**src/rtl/l1a_fifo_param.sv**
```systemverilog
// Parametrised single-clock FIFO for L1A bookkeeping words (BXN, L1A number, tags).
// Full DEPTH capacity, registered occupancy flags, sticky ovf/udf, optional FWFT read side.
module l1a_fifo_param #(
    parameter int WIDTH      = 12,
    parameter int ADDR_W     = 8,
    parameter int AFULL_THR  = 240,
    parameter int AEMPTY_THR = 8,
    parameter int FWFT       = 0
) (
    input  logic              clk,
    input  logic              reset_n,
    input  logic              sclr,
    input  logic [WIDTH-1:0]  din,
    input  logic              wen,
    input  logic              ren,
    output logic [WIDTH-1:0]  dout,
    output logic              dout_valid,
    output logic              empty,
    output logic              full,
    output logic              afull,
    output logic              aempty,
    output logic [ADDR_W:0]   count,
    output logic              ovf,
    output logic              udf
);

    localparam int DEPTH = 1 << ADDR_W;
    localparam logic [ADDR_W:0] DEPTH_C  = (ADDR_W+1)'(DEPTH);
    localparam logic [ADDR_W:0] AFULL_C  = (ADDR_W+1)'(AFULL_THR);
    localparam logic [ADDR_W:0] AEMPTY_C = (ADDR_W+1)'(AEMPTY_THR);

    generate
        if (!(AEMPTY_THR > 0 && AEMPTY_THR < AFULL_THR && AFULL_THR <= DEPTH)) begin : g_param_err
            $error("l1a_fifo_param: need 0 < AEMPTY_THR < AFULL_THR <= DEPTH");
        end
    endgenerate

    logic [WIDTH-1:0]  mem [DEPTH];
    logic [ADDR_W-1:0] waddr, raddr;
    logic [ADDR_W:0]   count_nxt;
    logic              wr_acc, rd_acc;

    // Acceptance uses the registered flags, i.e. the pre-edge state.
    assign wr_acc = wen && !full;
    assign rd_acc = ren && !empty;

    always_comb begin
        count_nxt = count;
        case ({wr_acc, rd_acc})
            2'b10:   count_nxt = count + (ADDR_W+1)'(1);
            2'b01:   count_nxt = count - (ADDR_W+1)'(1);
            default: count_nxt = count;
        endcase
    end

    always_ff @(posedge clk) begin
        if (wr_acc && !sclr) mem[waddr] <= din;
    end

    always_ff @(posedge clk or negedge reset_n) begin
        if (!reset_n) begin
            waddr  <= '0;
            raddr  <= '0;
            count  <= '0;
            empty  <= 1'b1;
            aempty <= 1'b1;
            full   <= 1'b0;
            afull  <= 1'b0;
            ovf    <= 1'b0;
            udf    <= 1'b0;
        end else if (sclr) begin
            waddr  <= '0;
            raddr  <= '0;
            count  <= '0;
            empty  <= 1'b1;
            aempty <= 1'b1;
            full   <= 1'b0;
            afull  <= 1'b0;
            ovf    <= 1'b0;
            udf    <= 1'b0;
        end else begin
            if (wr_acc) waddr <= waddr + 1'b1;
            if (rd_acc) raddr <= raddr + 1'b1;
            count  <= count_nxt;
            empty  <= (count_nxt == '0);
            full   <= (count_nxt == DEPTH_C);
            afull  <= (count_nxt >= AFULL_C);
            aempty <= (count_nxt <= AEMPTY_C);
            if (wen && full)  ovf <= 1'b1;
            if (ren && empty) udf <= 1'b1;
        end
    end

    generate
        if (FWFT != 0) begin : g_fwft
            // Head word is presented straight from the array; pop exposes the next one.
            assign dout_valid = !empty;
            assign dout       = empty ? '0 : mem[raddr];
        end else begin : g_std
            logic [WIDTH-1:0] dout_q;
            logic             dv_q;
            always_ff @(posedge clk or negedge reset_n) begin
                if (!reset_n) begin
                    dout_q <= '0;
                    dv_q   <= 1'b0;
                end else if (sclr) begin
                    dv_q   <= 1'b0;
                end else begin
                    dv_q <= rd_acc;
                    if (rd_acc) dout_q <= mem[raddr];
                end
            end
            assign dout       = dout_q;
            assign dout_valid = dv_q;
        end
    endgenerate

endmodule
```
**config.mk**
```make
export PLATFORM = ihp-sg13g2
export DESIGN_NAME = l1a_fifo_param
export DESIGN_NICKNAME = d
export VERILOG_FILES = /design/src/rtl/l1a_fifo_param.sv
export SDC_FILE = /design/constraint.sdc
export NUM_CORES = 2
export LEC_CHECK = 0
export ABC_AREA = 1
export CAP_MARGIN = 10
export CORE_MARGIN = 25
export CORE_UTILIZATION = 55
export DETAILED_ROUTE_END_ITERATION = 6
export DONT_BUFFER_PORTS = 1
export PLACE_DENSITY = 0.7
export SETUP_SLACK_MARGIN = 0.02
export SKIP_LAST_GASP = 1
export SLEW_MARGIN = 20
export SYNTH_ARGS = -nofsm -noshare
export SYNTH_HDL_FRONTEND = slang
export SYNTH_SLANG_ARGS = --single-unit
```
**constraint.sdc**
```tcl
create_clock -name clk -period 1.8 [get_ports clk]
set_input_delay 0.36 -clock clk [delete_from_list [all_inputs] [get_ports clk]]
set_output_delay 0.36 -clock clk [all_outputs]
set_load 0.01 [all_outputs]
```
**ihp-sg13g2_excerpts/config.mk**
```make
# Some lines of ihp-sg13g2/config.mk
# The design's config.mk overrides what is set with ?=.
export DONT_USE_CELLS += \
sg13g2_lgcp_1 \
sg13g2_sighold \
sg13g2_slgcp_1 \
sg13g2_dfrbp_2
export CORE_MARGIN ?= 17.5
export PLACE_DENSITY ?= 0.65
export MIN_ROUTING_LAYER    ?= Metal2
export MAX_ROUTING_LAYER    ?= Metal5
```
**ihp-sg13g2_excerpts/tech.lef**
```lef
# Some lines of ihp-sg13g2/lef/sg13g2_tech.lef
LAYER Metal2
  TYPE ROUTING ;
  DIRECTION VERTICAL ;
  PITCH 0.48 ;
  WIDTH 0.20 ;
END Metal2
LAYER Metal3
  TYPE ROUTING ;
  DIRECTION HORIZONTAL ;
  PITCH 0.42 ;
  WIDTH 0.20 ;
END Metal3
LAYER Metal4
  TYPE ROUTING ;
  DIRECTION VERTICAL ;
  PITCH 0.48 ;
  WIDTH 0.20 ;
END Metal4
LAYER Metal5
  TYPE ROUTING ;
  DIRECTION HORIZONTAL ;
  PITCH 0.42 ;
  WIDTH 0.20 ;
END Metal5
# Some lines of ihp-sg13g2/lef/sg13g2_stdcell.lef
SITE CoreSite
  CLASS CORE ;
  SIZE 0.48 BY 3.78 ;
END CoreSite
```
**ihp-sg13g2_excerpts/setRC.tcl**
```tcl
# Some lines of ihp-sg13g2/setRC.tcl
# Resistance in kohm and capacitance in pF, per um of wire. Final timing uses extracted values instead.
set_layer_rc -layer Metal2 -resistance 2.53519E-03 -capacitance 1.69121E-04
set_layer_rc -layer Metal3 -resistance 1.54329E-03 -capacitance 1.82832E-04
set_layer_rc -layer Metal4 -resistance 6.31424E-04 -capacitance 1.66454E-04
set_layer_rc -layer Metal5 -resistance 6.84051E-04 -capacitance 8.57431E-05
set_wire_rc -signal -resistance 2.07259E-03 -capacitance 1.73072E-04
set_wire_rc -clock -resistance 2.48603E-03 -capacitance 1.44812E-04
```
**ihp-sg13g2_excerpts/cells.lib**
```liberty
/* An excerpt, not the whole library; the values are those that the flow read. Cells: for some kinds
   of gate, the type with the most instances after synthesis. Some cells of the worst setup path
   after layout are included. Some of that path's arcs have their delay table, in full. Further
   tables are examples, with their first few index points only. Other cells, attributes and tables
   are omitted. */
/* ihp-sg13g2/lib/sg13g2_stdcell_typ_1p20V_25C.lib */
library (sg13g2_stdcell_typ_1p20V_25C) {
  delay_model : table_lookup;
  capacitive_load_unit (1,pf);
  leakage_power_unit : "1pW";
  time_unit : "1ns";
  voltage_unit : "1V";
  input_threshold_pct_fall : 50;
  input_threshold_pct_rise : 50;
  nom_temperature : 25;
  nom_voltage : 1.2;
  output_threshold_pct_fall : 50;
  output_threshold_pct_rise : 50;
  slew_lower_threshold_pct_fall : 20;
  slew_lower_threshold_pct_rise : 20;
  slew_upper_threshold_pct_fall : 80;
  slew_upper_threshold_pct_rise : 80;
  operating_conditions (sg13g2_stdcell_typ_1p20V_25C) {
    process : 1;
    temperature : 25;
    voltage : 1.2;
  }
  lu_table_template (TIMING_DELAY_7x7ds1) {
    variable_1 : input_net_transition;
    variable_2 : total_output_net_capacitance;
  }
  power_lut_template (passive_POWER_7x1ds1) {
    variable_1 : input_transition_time;
  }
  cell (sg13g2_buf_16) {
    area : 45.36;
    pin (X) {
      direction : "output";
      function : "A";
      timing () {
        related_pin : "A";
        timing_sense : positive_unate;
        timing_type : combinational;
        cell_rise (TIMING_DELAY_7x7ds1) {
          index_1 ("0.0186, 0.0966, 0.174, 0.3294, 0.6408, 1.263, 2.5074");
          index_2 ("0.001, 0.3744, 0.624, 1.0368, 1.728, 2.88, 4.8");
          values ( \
            "0.0559696, 0.129942, 0.174003, 0.246122, 0.366899, 0.567565, 0.901839", \
            "0.09361, 0.168776, 0.212744, 0.284899, 0.405533, 0.606663, 0.940961", \
            "0.118026, 0.195208, 0.238981, 0.311206, 0.431669, 0.632459, 0.966917", \
            "0.153532, 0.234971, 0.278392, 0.350112, 0.470125, 0.670778, 1.00496", \
            "0.20233, 0.294003, 0.336776, 0.408536, 0.527923, 0.72739, 1.06152", \
            "0.267844, 0.375442, 0.419163, 0.490642, 0.60992, 0.808407, 1.14129", \
            "0.357741, 0.487835, 0.534002, 0.609052, 0.728364, 0.926306, 1.25873" \
          );
        }
      }
    }
    pin (A) {
      direction : "input";
      capacitance : 0.0170499;
    }
  }
  cell (sg13g2_buf_2) {
    area : 9.072;
    cell_leakage_power : 181.545;
    pin (X) {
      direction : "output";
      function : "A";
    }
    pin (A) {
      direction : "input";
      capacitance : 0.00261926;
    }
  }
  cell (sg13g2_dfrbpq_1) {
    area : 48.9888;
    cell_leakage_power : 510.516;
    pin (Q) {
      direction : "output";
      function : "IQ";
    }
    pin (CLK) {
      direction : "input";
      capacitance : 0.00276968;
      internal_power () {
        rise_power (passive_POWER_7x1ds1) {
          index_1 ("0.0186, 0.0966, 0.174");
          values ( \
            "0.0110468, 0.0106605, 0.0106869" \
          );
        }
      }
    }
    pin (D) {
      direction : "input";
      capacitance : 0.00141962;
    }
    pin (RESET_B) {
      direction : "input";
      capacitance : 0.00508666;
    }
    ff (IQ,IQN) {
      clear : "RESET_B'";
      clocked_on : "CLK";
      next_state : "D";
    }
  }
  cell (sg13g2_inv_4) {
    area : 10.8864;
    pin (Y) {
      direction : "output";
      function : "!(A)";
      timing () {
        related_pin : "A";
        timing_sense : negative_unate;
        timing_type : combinational;
        cell_rise (TIMING_DELAY_7x7ds1) {
          index_1 ("0.0186, 0.0966, 0.174, 0.3294, 0.6408, 1.263, 2.5074");
          index_2 ("0.001, 0.0936, 0.156, 0.2592, 0.432, 0.72, 1.2");
          values ( \
            "0.01671, 0.0844096, 0.127816, 0.19952, 0.319393, 0.519524, 0.852236", \
            "0.031066, 0.126824, 0.17191, 0.243966, 0.363921, 0.563875, 0.897199", \
            "0.0379709, 0.16034, 0.210845, 0.285806, 0.406411, 0.6062, 0.939507", \
            "0.0459545, 0.212193, 0.275806, 0.363018, 0.491678, 0.694287, 1.02737", \
            "0.0547583, 0.287164, 0.373185, 0.487323, 0.642389, 0.864387, 1.20605", \
            "0.0626853, 0.384039, 0.507319, 0.662527, 0.868879, 1.14411, 1.53181", \
            "0.0663318, 0.503964, 0.678712, 0.903827, 1.19042, 1.56368, 2.05668" \
          );
        }
      }
    }
    pin (A) {
      direction : "input";
      capacitance : 0.0112211;
    }
  }
  cell (sg13g2_nand2_1) {
    area : 7.2576;
    cell_leakage_power : 81.2456;
    pin (Y) {
      direction : "output";
      function : "!(A*B)";
    }
    pin (A) {
      direction : "input";
      capacitance : 0.00288593;
    }
    pin (B) {
      direction : "input";
      capacitance : 0.00297812;
    }
  }
  cell (sg13g2_nand3_1) {
    area : 9.072;
    pin (Y) {
      direction : "output";
      function : "!(A*B*C)";
      timing () {
        related_pin : "C";
        timing_sense : negative_unate;
        timing_type : combinational;
        cell_fall (TIMING_DELAY_7x7ds1) {
          index_1 ("0.0186, 0.0966, 0.174, 0.3294, 0.6408, 1.263, 2.5074");
          index_2 ("0.001, 0.0234, 0.039, 0.0648, 0.108, 0.18, 0.3");
          values ( \
            "0.0571511, 0.192513, 0.285443, 0.439264, 0.696317, 1.12471, 1.839", \
            "0.0828929, 0.223763, 0.317191, 0.471129, 0.728545, 1.15743, 1.87152", \
            "0.099889, 0.250183, 0.344842, 0.499122, 0.756678, 1.18554, 1.8998", \
            "0.123249, 0.295429, 0.395541, 0.55316, 0.811579, 1.24064, 1.95658", \
            "0.153729, 0.37037, 0.482429, 0.65214, 0.919915, 1.35218, 2.06685", \
            "0.191117, 0.4857, 0.621321, 0.817591, 1.11162, 1.56554, 2.29138", \
            "0.248953, 0.650458, 0.832689, 1.07665, 1.42319, 1.93123, 2.70611" \
          );
        }
      }
    }
    pin (A) {
      direction : "input";
      capacitance : 0.00287977;
    }
    pin (B) {
      direction : "input";
      capacitance : 0.00300949;
    }
    pin (C) {
      direction : "input";
      capacitance : 0.00297917;
    }
  }
  cell (sg13g2_o21ai_1) {
    area : 9.072;
    cell_leakage_power : 126.64;
    pin (Y) {
      direction : "output";
      function : "!((A1+A2)*B1)";
    }
    pin (A1) {
      direction : "input";
      capacitance : 0.00337155;
    }
    pin (A2) {
      direction : "input";
      capacitance : 0.0033406;
    }
    pin (B1) {
      direction : "input";
      capacitance : 0.00320963;
    }
  }
}
```
; ---- Word level (Yosys, flattened, before mapping)
; Memory sizes are Yosys's and may differ from the RTL's. A register that Yosys moved wholly into a read port is not among the register bits.
; Cells that the tools add are included.
[totals]
register_bits = 32
ramBits = 3072
in_bits = 17
out_inout_bits = 28
elab_cells = 53
n_memories = 1
[mem_list]
columns = memory, depth, width, rd, rd_ports_with_merged_regs, write_ports, line_no
row1 = mem, 256, 12, 1, 1, 1, 38  ; logic [WIDTH-1:0] mem [DEPTH];
[op_classes]
n_addsub = 4
magnitude_cmp = 2
eq_ne = 3
n_mux = 17
n_bitwise = 1
reduce_logical = 15
[ops]
columns = op, count
row1 = $mux W8, 4
row2 = $pmux W9 S2, 1
row3 = $add A8 B1 Y8 const B, 2
row4 = $mux W1, 11
row5 = $add A9 B1 Y9 const B, 1
row6 = $eq A9 B9 Y1 const B, 1
row7 = $ge A9 B8 Y1 const B, 1
row8 = $le A9 B4 Y1 const B, 1
row9 = $logic_not A9 Y1, 1
row10 = $mux W9, 1
row11 = $sub A9 B1 Y9 const B, 1
row12 = $reduce_bool A2 Y1, 4
row13 = $logic_and A1 B1 Y1, 5
row14 = $logic_not A1 Y1, 4
row15 = $eq A2 B1 Y1 const B, 1
row16 = $eq A2 B2 Y1 const B, 1
row17 = $reduce_and A2 Y1, 1
row18 = $not A1 Y1, 1

; ---- Depth between registers and ports, before layout
[logic_depth]
depth_word = 6
mapped_depth = 20
mapped_depth_nobuf = 17

; ---- Worst setup path before layout
; No wires, ideal clock.
[synth_timing]
path_kind = input to register
startpoint = input wen
endpoint = register full
setup_time_ns = 0.120
t_arrival_ns = 1.533
t_required_ns = 1.680
slack_ns = 0.147
cell_stages = 18
path_buffers = 3
path_cell_list = nand2_1 buf_4 nand2_2 buf_8 nor2_2 a21oi_2 nand2_2 nand3_1 nand2_2 nand3_1 nand2_2 nand3_1 nand2b_2 nand2_2 nand3_1 nand3_1 buf_8 nor2_2
[synth_between]
elab_chain_len = 5
word_cells_on_any_way = 6
cone_classes = 3 x eq/ne / 2 x mux / 1 x reduce/logical
[synth_rtl]
columns = item, line_no
row1 = "start, declared", 14  ; input logic wen,
row2 = $logic_and A1 B1 Y1 (*), 44  ; assign wr_acc = wen && !full;
row3 = $eq A2 B1 Y1 / $eq A2 B2 Y1 (equally long branches), 49  ; case ({wr_acc, rd_acc})
row4 = $pmux W9 S2 (*), 49
row5 = $eq A9 B9 Y1 (*), 86  ; full <= (count_nxt == DEPTH_C);
row6 = $mux W1 (*), 71  ; end else if (sclr) begin
row7 = "end signal, assigned", 86
row8 = "end, declared", 19  ; output logic full,
; Every way passes the cells marked *; elsewhere a longest branch is shown, timed or not.
; A chain may end at the register's enable or synchronous reset.

; ---- Cells and area after synthesis, for the excerpt's cell types
[synth_cells_by_type]
columns = lib_cell, count, area_um2
row1 = nand2_1, 3905, 28340.9
row2 = o21ai_1, 3238, 29375.1
row3 = dfrbpq_1, 3116, 152649.1
row4 = nand3_1, 2017, 18298.2
row5 = buf_2, 855, 7756.6
row6 = inv_4, 2, 21.8
row7 = types not in the excerpt (26), 3591, 33386.8
row8 = all cells, 16724, 269828.5

; ---- Cell delays on the worst setup path of the routed design
; Extracted parasitics: loads include the wires, and delays are computed at the effective capacitance, not at the whole load.
[layout_launch]
path_kind = register to register
launch_clk_at_ns = 0.4813
[layout_arcs]
columns = lib_cell, arc, edges, input_wire_delay_ns, input_slew_ns, load_cap_pF, cell_delay_ns, t_out_ns
row1 = dfrbpq_2, CLK to Q, rise to rise, 0.0000, 0.0267, 0.0352, 0.2248, 0.7061
row2 = buf_1, A to X, rise to rise, 0.0001, 0.0819, 0.0077, 0.0963, 0.8026
row3 = nand2_2, A to Y, rise to fall, 0.0001, 0.0418, 0.0146, 0.0655, 0.8682
row4 = inv_4, A to Y, fall to rise, 0.0001, 0.0566, 0.0434, 0.0605, 0.9288
row5 = buf_16, A to X, rise to rise, 0.0009, 0.0565, 0.0713, 0.0870, 1.0167
row6 = buf_4, A to X, rise to rise, 0.0047, 0.0328, 0.0578, 0.1234, 1.1448
row7 = buf_4, A to X, rise to rise, 0.0030, 0.0728, 0.0387, 0.1306, 1.2784
row8 = buf_4, A to X, rise to rise, 0.0009, 0.0548, 0.0325, 0.1159, 1.3953
row9 = nand2_1, A to Y, rise to fall, 0.0004, 0.0484, 0.0034, 0.0497, 1.4454
row10 = nand3_1, C to Y, fall to rise, 0.0000, 0.0364, 0.0045, 0.0490, 1.4944
row11 = nand3_1, B to Y, rise to fall, 0.0000, 0.0440, 0.0115, 0.1264, 1.6208
row12 = nand3_1, A to Y, fall to rise, 0.0002, 0.1269, 0.0063, 0.0756, 1.6966
row13 = nand3_1, B to Y, rise to fall, 0.0001, 0.0580, 0.0492, 0.3589, 2.0556
row14 = buf_4, A to X, fall to fall, 0.0028, 0.4167, 0.0057, 0.1764, 2.2348
row15 = nand3_1, A to Y, fall to rise, 0.0001, 0.0381, 0.0210, 0.0924, 2.3273
row16 = nand3_1, C to Y, rise to fall, 0.0007, 0.1433, 0.0318, 0.2898, 2.6179
row17 = buf_4, A to X, fall to fall, 0.0012, 0.2786, 0.0066, 0.1524, 2.7714
row18 = nand2_1, B to Y, fall to rise, 0.0001, 0.0324, 0.0033, 0.0378, 2.8094
row19 = nand2_1, A to Y, rise to fall, 0.0000, 0.0289, 0.0043, 0.0472, 2.8565
row20 = nand2_1, A to Y, fall to rise, 0.0000, 0.0383, 0.0020, 0.0313, 2.8878
[layout_path_end]
t_arrival_ns = 2.8878
t_required_ns = 2.1584
slack_ns = -0.7294

==> summary.txt <==
Run status
  – Outcome: complete, but fails checks
  – Failing checks: fanout limit, setup timing

Hold path
  – Count of cells along the worst hold path: 3
  – Type of the tightest min-delay check: in2reg
  – Sink of the worst hold path: mem[83][0]
  – Startpoint of the worst hold path: din[0]

Worst setup path
  – Most repeated library cell on the critical path: nand3_1
  – Slowest stage delay, CP: about 360 ps
  – Cell chain of the critical path: buf_1 -> nand2_2 -> inv_4 -> buf_16 -> buf_4 -> buf_4 -> buf_4 -> nand2_1 -> nand3_1 -> nand3_1 -> nand3_1 -> nand3_1 -> buf_4 -> nand3_1 -> nand3_1 -> buf_4 -> nand2_1 -> nand2_1 -> nand2_1
  – Critical path class: reg2reg
  – Crit path max fanout: 8
  – Cell with the largest stage delay on the worst path: nand3_1
  – End of the worst register-to-register path: dout[4]
  – Arrival @ worst endpoint: 2890 ps
  – Required time worst endpoint: 2160 ps
  – Start of the worst register-to-register path: raddr[0]
  – Startpoint Class: flop
  – Element type at the critical path end: flop
  – Worst reg-to-reg setup slack: -730 ps
  – Register-to-Register Path Depth: 19

Synthesis
  – Area share of the largest cell type after synthesis: 56.57%
  – Biggest area contributors in the synthesized netlist: dfrbpq_1, o21ai_1, nand2_1
  – Predominant post-synthesis flop cell: dfrbpq_1
  – #FFs+latches synth: 3116
  – Synth Cell Area: 0.2698 mm²
  – Total of warnings raised by yosys: 1
  – List of most frequent post-synthesis cells: nand2_1, o21ai_1, dfrbpq_1
  – Seq/Total Area, Yosys: between 50% and 60%
  – Average cell area after synthesis: 16.13 µm²
  – Cell accounting for the most synthesized area: dfrbpq_1
  – Most frequent cell after synthesis: nand2_1
  – Number of library cell types mapped by synthesis: 32
  – Syn Inst Count: roughly 17000

Detailed routing
  – Via density per instance: between 5 and 6
  – Routed length on Metal4: roughly 46000 µm
  – DRC violations left: 0
  – First-iteration detailed-routing DRC count: between 9000 and 10000
  – Total vias in the final route: 133000
  – Post-route ant nets: 0
  – Metal2 wire length: 327400 µm
  – Routed length on Metal3: 301600 µm
  – Aggregate routed wire length: 677000 µm
  – Wire per inst: 30.43 µm
  – First-pass iteration count of the detailed router: 5

Floorplanning
  – Top-level port count: 45
  – Height of the die: 750.4 µm
  – Num tapcells: 0
  – Core area: 0.4868 mm²
  – Total Die Area: 0.5632 mm²
  – Die boundary width: around 750 µm
  – Standard-cell rows: 184
  – Effective utilization at floorplan: 55.44%

Power
  – Maximum VDD drop: 31.77 mV
  – Total power draw: 166000 µW
  – Total power divided by cell area: 480.0 mW/mm²
  – Cell leakage power: 11.23 µW

Clock network
  – Root buffer cell: buf_16
  – Number of buffers created by CTS: 471
  – Clock tree from TritonCTS: done
  – Insertion delay to the later sink of the worst-skew pair: 490 ps
  – Clock transition time at the flip-flop clock pins of the worst setup and hold paths: roughly 30 ps
  – Level count of the clock H-tree: 6
  – Clock sink count: around 3100
  – Clock tree buffer depth: 4

Placement
  – Input/output buffers: 0
  – Detailed placement HPWL: roughly 520000 µm
  – Dpl cells: roughly 22000
  – Weighted congestion reported at the end of routability-driven placement: between 0.5 and 0.6
  – Worst setup slack before clock tree synthesis: -1239 ps

GRT
  – Tot GR Track Use: 14.79%
  – First-pass GRT wire length: about 980000 µm
  – Antenna violations before repair: 9
  – GR Overflow Total: 0
  – Vias in the first global route: between 100k and 150k
  – Largest net degree at the start of global routing: 23

STA
  – Final number of setup-violating endpoints: 12
  – RSZ-0062 raised after global routing: yes
  – Fin crit period: 2529 ps
  – Slew at the pin closest to its max-slew limit: 492.0 ps
  – Hold slack final: 246.6 ps
  – Final worst slack: -729.4 ps
  – Count of endpoints failing hold in the final timing report: 0
  – Max transition margin: 80.38%
  – Period Utilization, post-route: 140.5%
  – Final number of max-transition violations: 0
  – Max Clock Freq: 0.3953 GHz
  – Clock skew after layout: between 15 and 20 ps
  – Pins over their fanout limit: 6

Finish
  – # fillers: about 22000
  – Layout cell share with drive strength beyond 1: 12.94%
  – Final std cells w/o fill: approximately 22000
  – Util after Layout: between 70% and 80%
  – Area added between synthesis and finish: 28.15%
  – Total number of nets in the final design: 22240

Job
  – MaxCap Viol Count: 0
-- stage by stage --
| step | cell area [µm²] | setup TNS, ps |
|---|---|---|
| CTS | 345000 | -7089 |
| finish | 345800 | -7253 |
| floorplan | 292100 | 0 |
| detailed placement | 321400 | -148020 |
| global placement | 321300 | -87890 |
| global route | 345800 | -8400 |
-- sequential cells by signal, indices dropped and copies added (netlist names) --
register and flops:
ovf 1, waddr 8, dout 12, raddr 8, empty 1, full 1
udf 1, count 9, mem 3072, aempty 1, dout_valid 1, afull 1
-- power by group --
group          switching [µW]  total, µW  internal (µW)
sequential                425      95000          94500
combinational            6540      10300           3750
clock                   21200      60700          39500
total                   28200     166000         138000
-- logic make-up (layout without fill, tap and decap cells) --
kind of cell	Yosys count	after routing	synth area share, %
AND/OR/NAND/NOR	7546	7546	22.67
other	1	3084	0.002690
AO/OA/AOI/OAI	4113	4113	14.14
flip-flops	3116	3116	56.57
buffers and inverters	1941	4381	6.578
multiplexers	2	2	0.01345
XOR/XNOR	5	5	0.02690
-- how the worst max path moves through the flow --
stage,from,endpoint
after floorplan,wen,full
final,raddr[0],dout[4]
after CTS,raddr[1],dout[2]
after detailed placement,raddr[1],dout[0]
after global placement,raddr[1],dout[2]
after global routing,raddr[0],dout[9]
-- what timing repair did --
item	in CTS	in global routing
setup buffers	29	13
hold buffers	10	1
pin swaps	69	85
resized for setup	141	101
setup endpoints to repair	382	421
endpoints found under the hold margin	44	1
-- cell type report --
class	count	area, µm²	area share (%)
antenna	12	65.32	0.01889
clock buffer	489	22180	6.414
clock inverter	1	10.89	0.003148
inverter	121	705.8	0.2041
multi-input combinational	11670	99580	28.80
sequential	3116	152700	44.15
tie	3072	22300	6.448
timing repair buffer	3770	48300	13.97
-- worst max-delay path: cells and delay by family, from the launching register on --
kind | cells | cell delay, ps
buffers and inverters | 8 | 950
and+or+nand+nor | 11 | 1240
DFF | 1 | 220
-- cells in the final DEF (no fill, tap or decap), types with 3 or more instances in the layout --
cell type / count
dlygate4sd3_1: 11
dfrbpq_1: 3113
antennanp: 12
a21o_1: 9
xnor2_1: 5
inv_1: 111
a21oi_1: 550
buf_1: 1444
nand2_2: 25
nand3b_1: 4
buf_4: 1054
nand2b_1: 1350
nand3_1: 2017
inv_4: 6
nand4_1: 3
buf_2: 615
o21ai_1: 3238
tiehi: 3072
and2_1: 36
buf_16: 559
dfrbpq_2: 3
buf_8: 576
a221oi_1: 66
nor2_1: 140
a22oi_1: 239
nor3_1: 33
a21oi_2: 11
nor2_2: 13
inv_2: 4
nand2_1: 3893
nor2b_1: 20
and2_2: 4
-- metal layers --
metal / vias up / share of wire, % / track usage, %
Metal2: 61360 / 48 / 34.36
Metal4: 156 / 6.7 / 1.349
Metal5: - / 0.37 / 0.1256
Metal3: 4910 / 45 / 24.28
Metal1: 66620 / - / -
(Power assumes the default switching activity.)
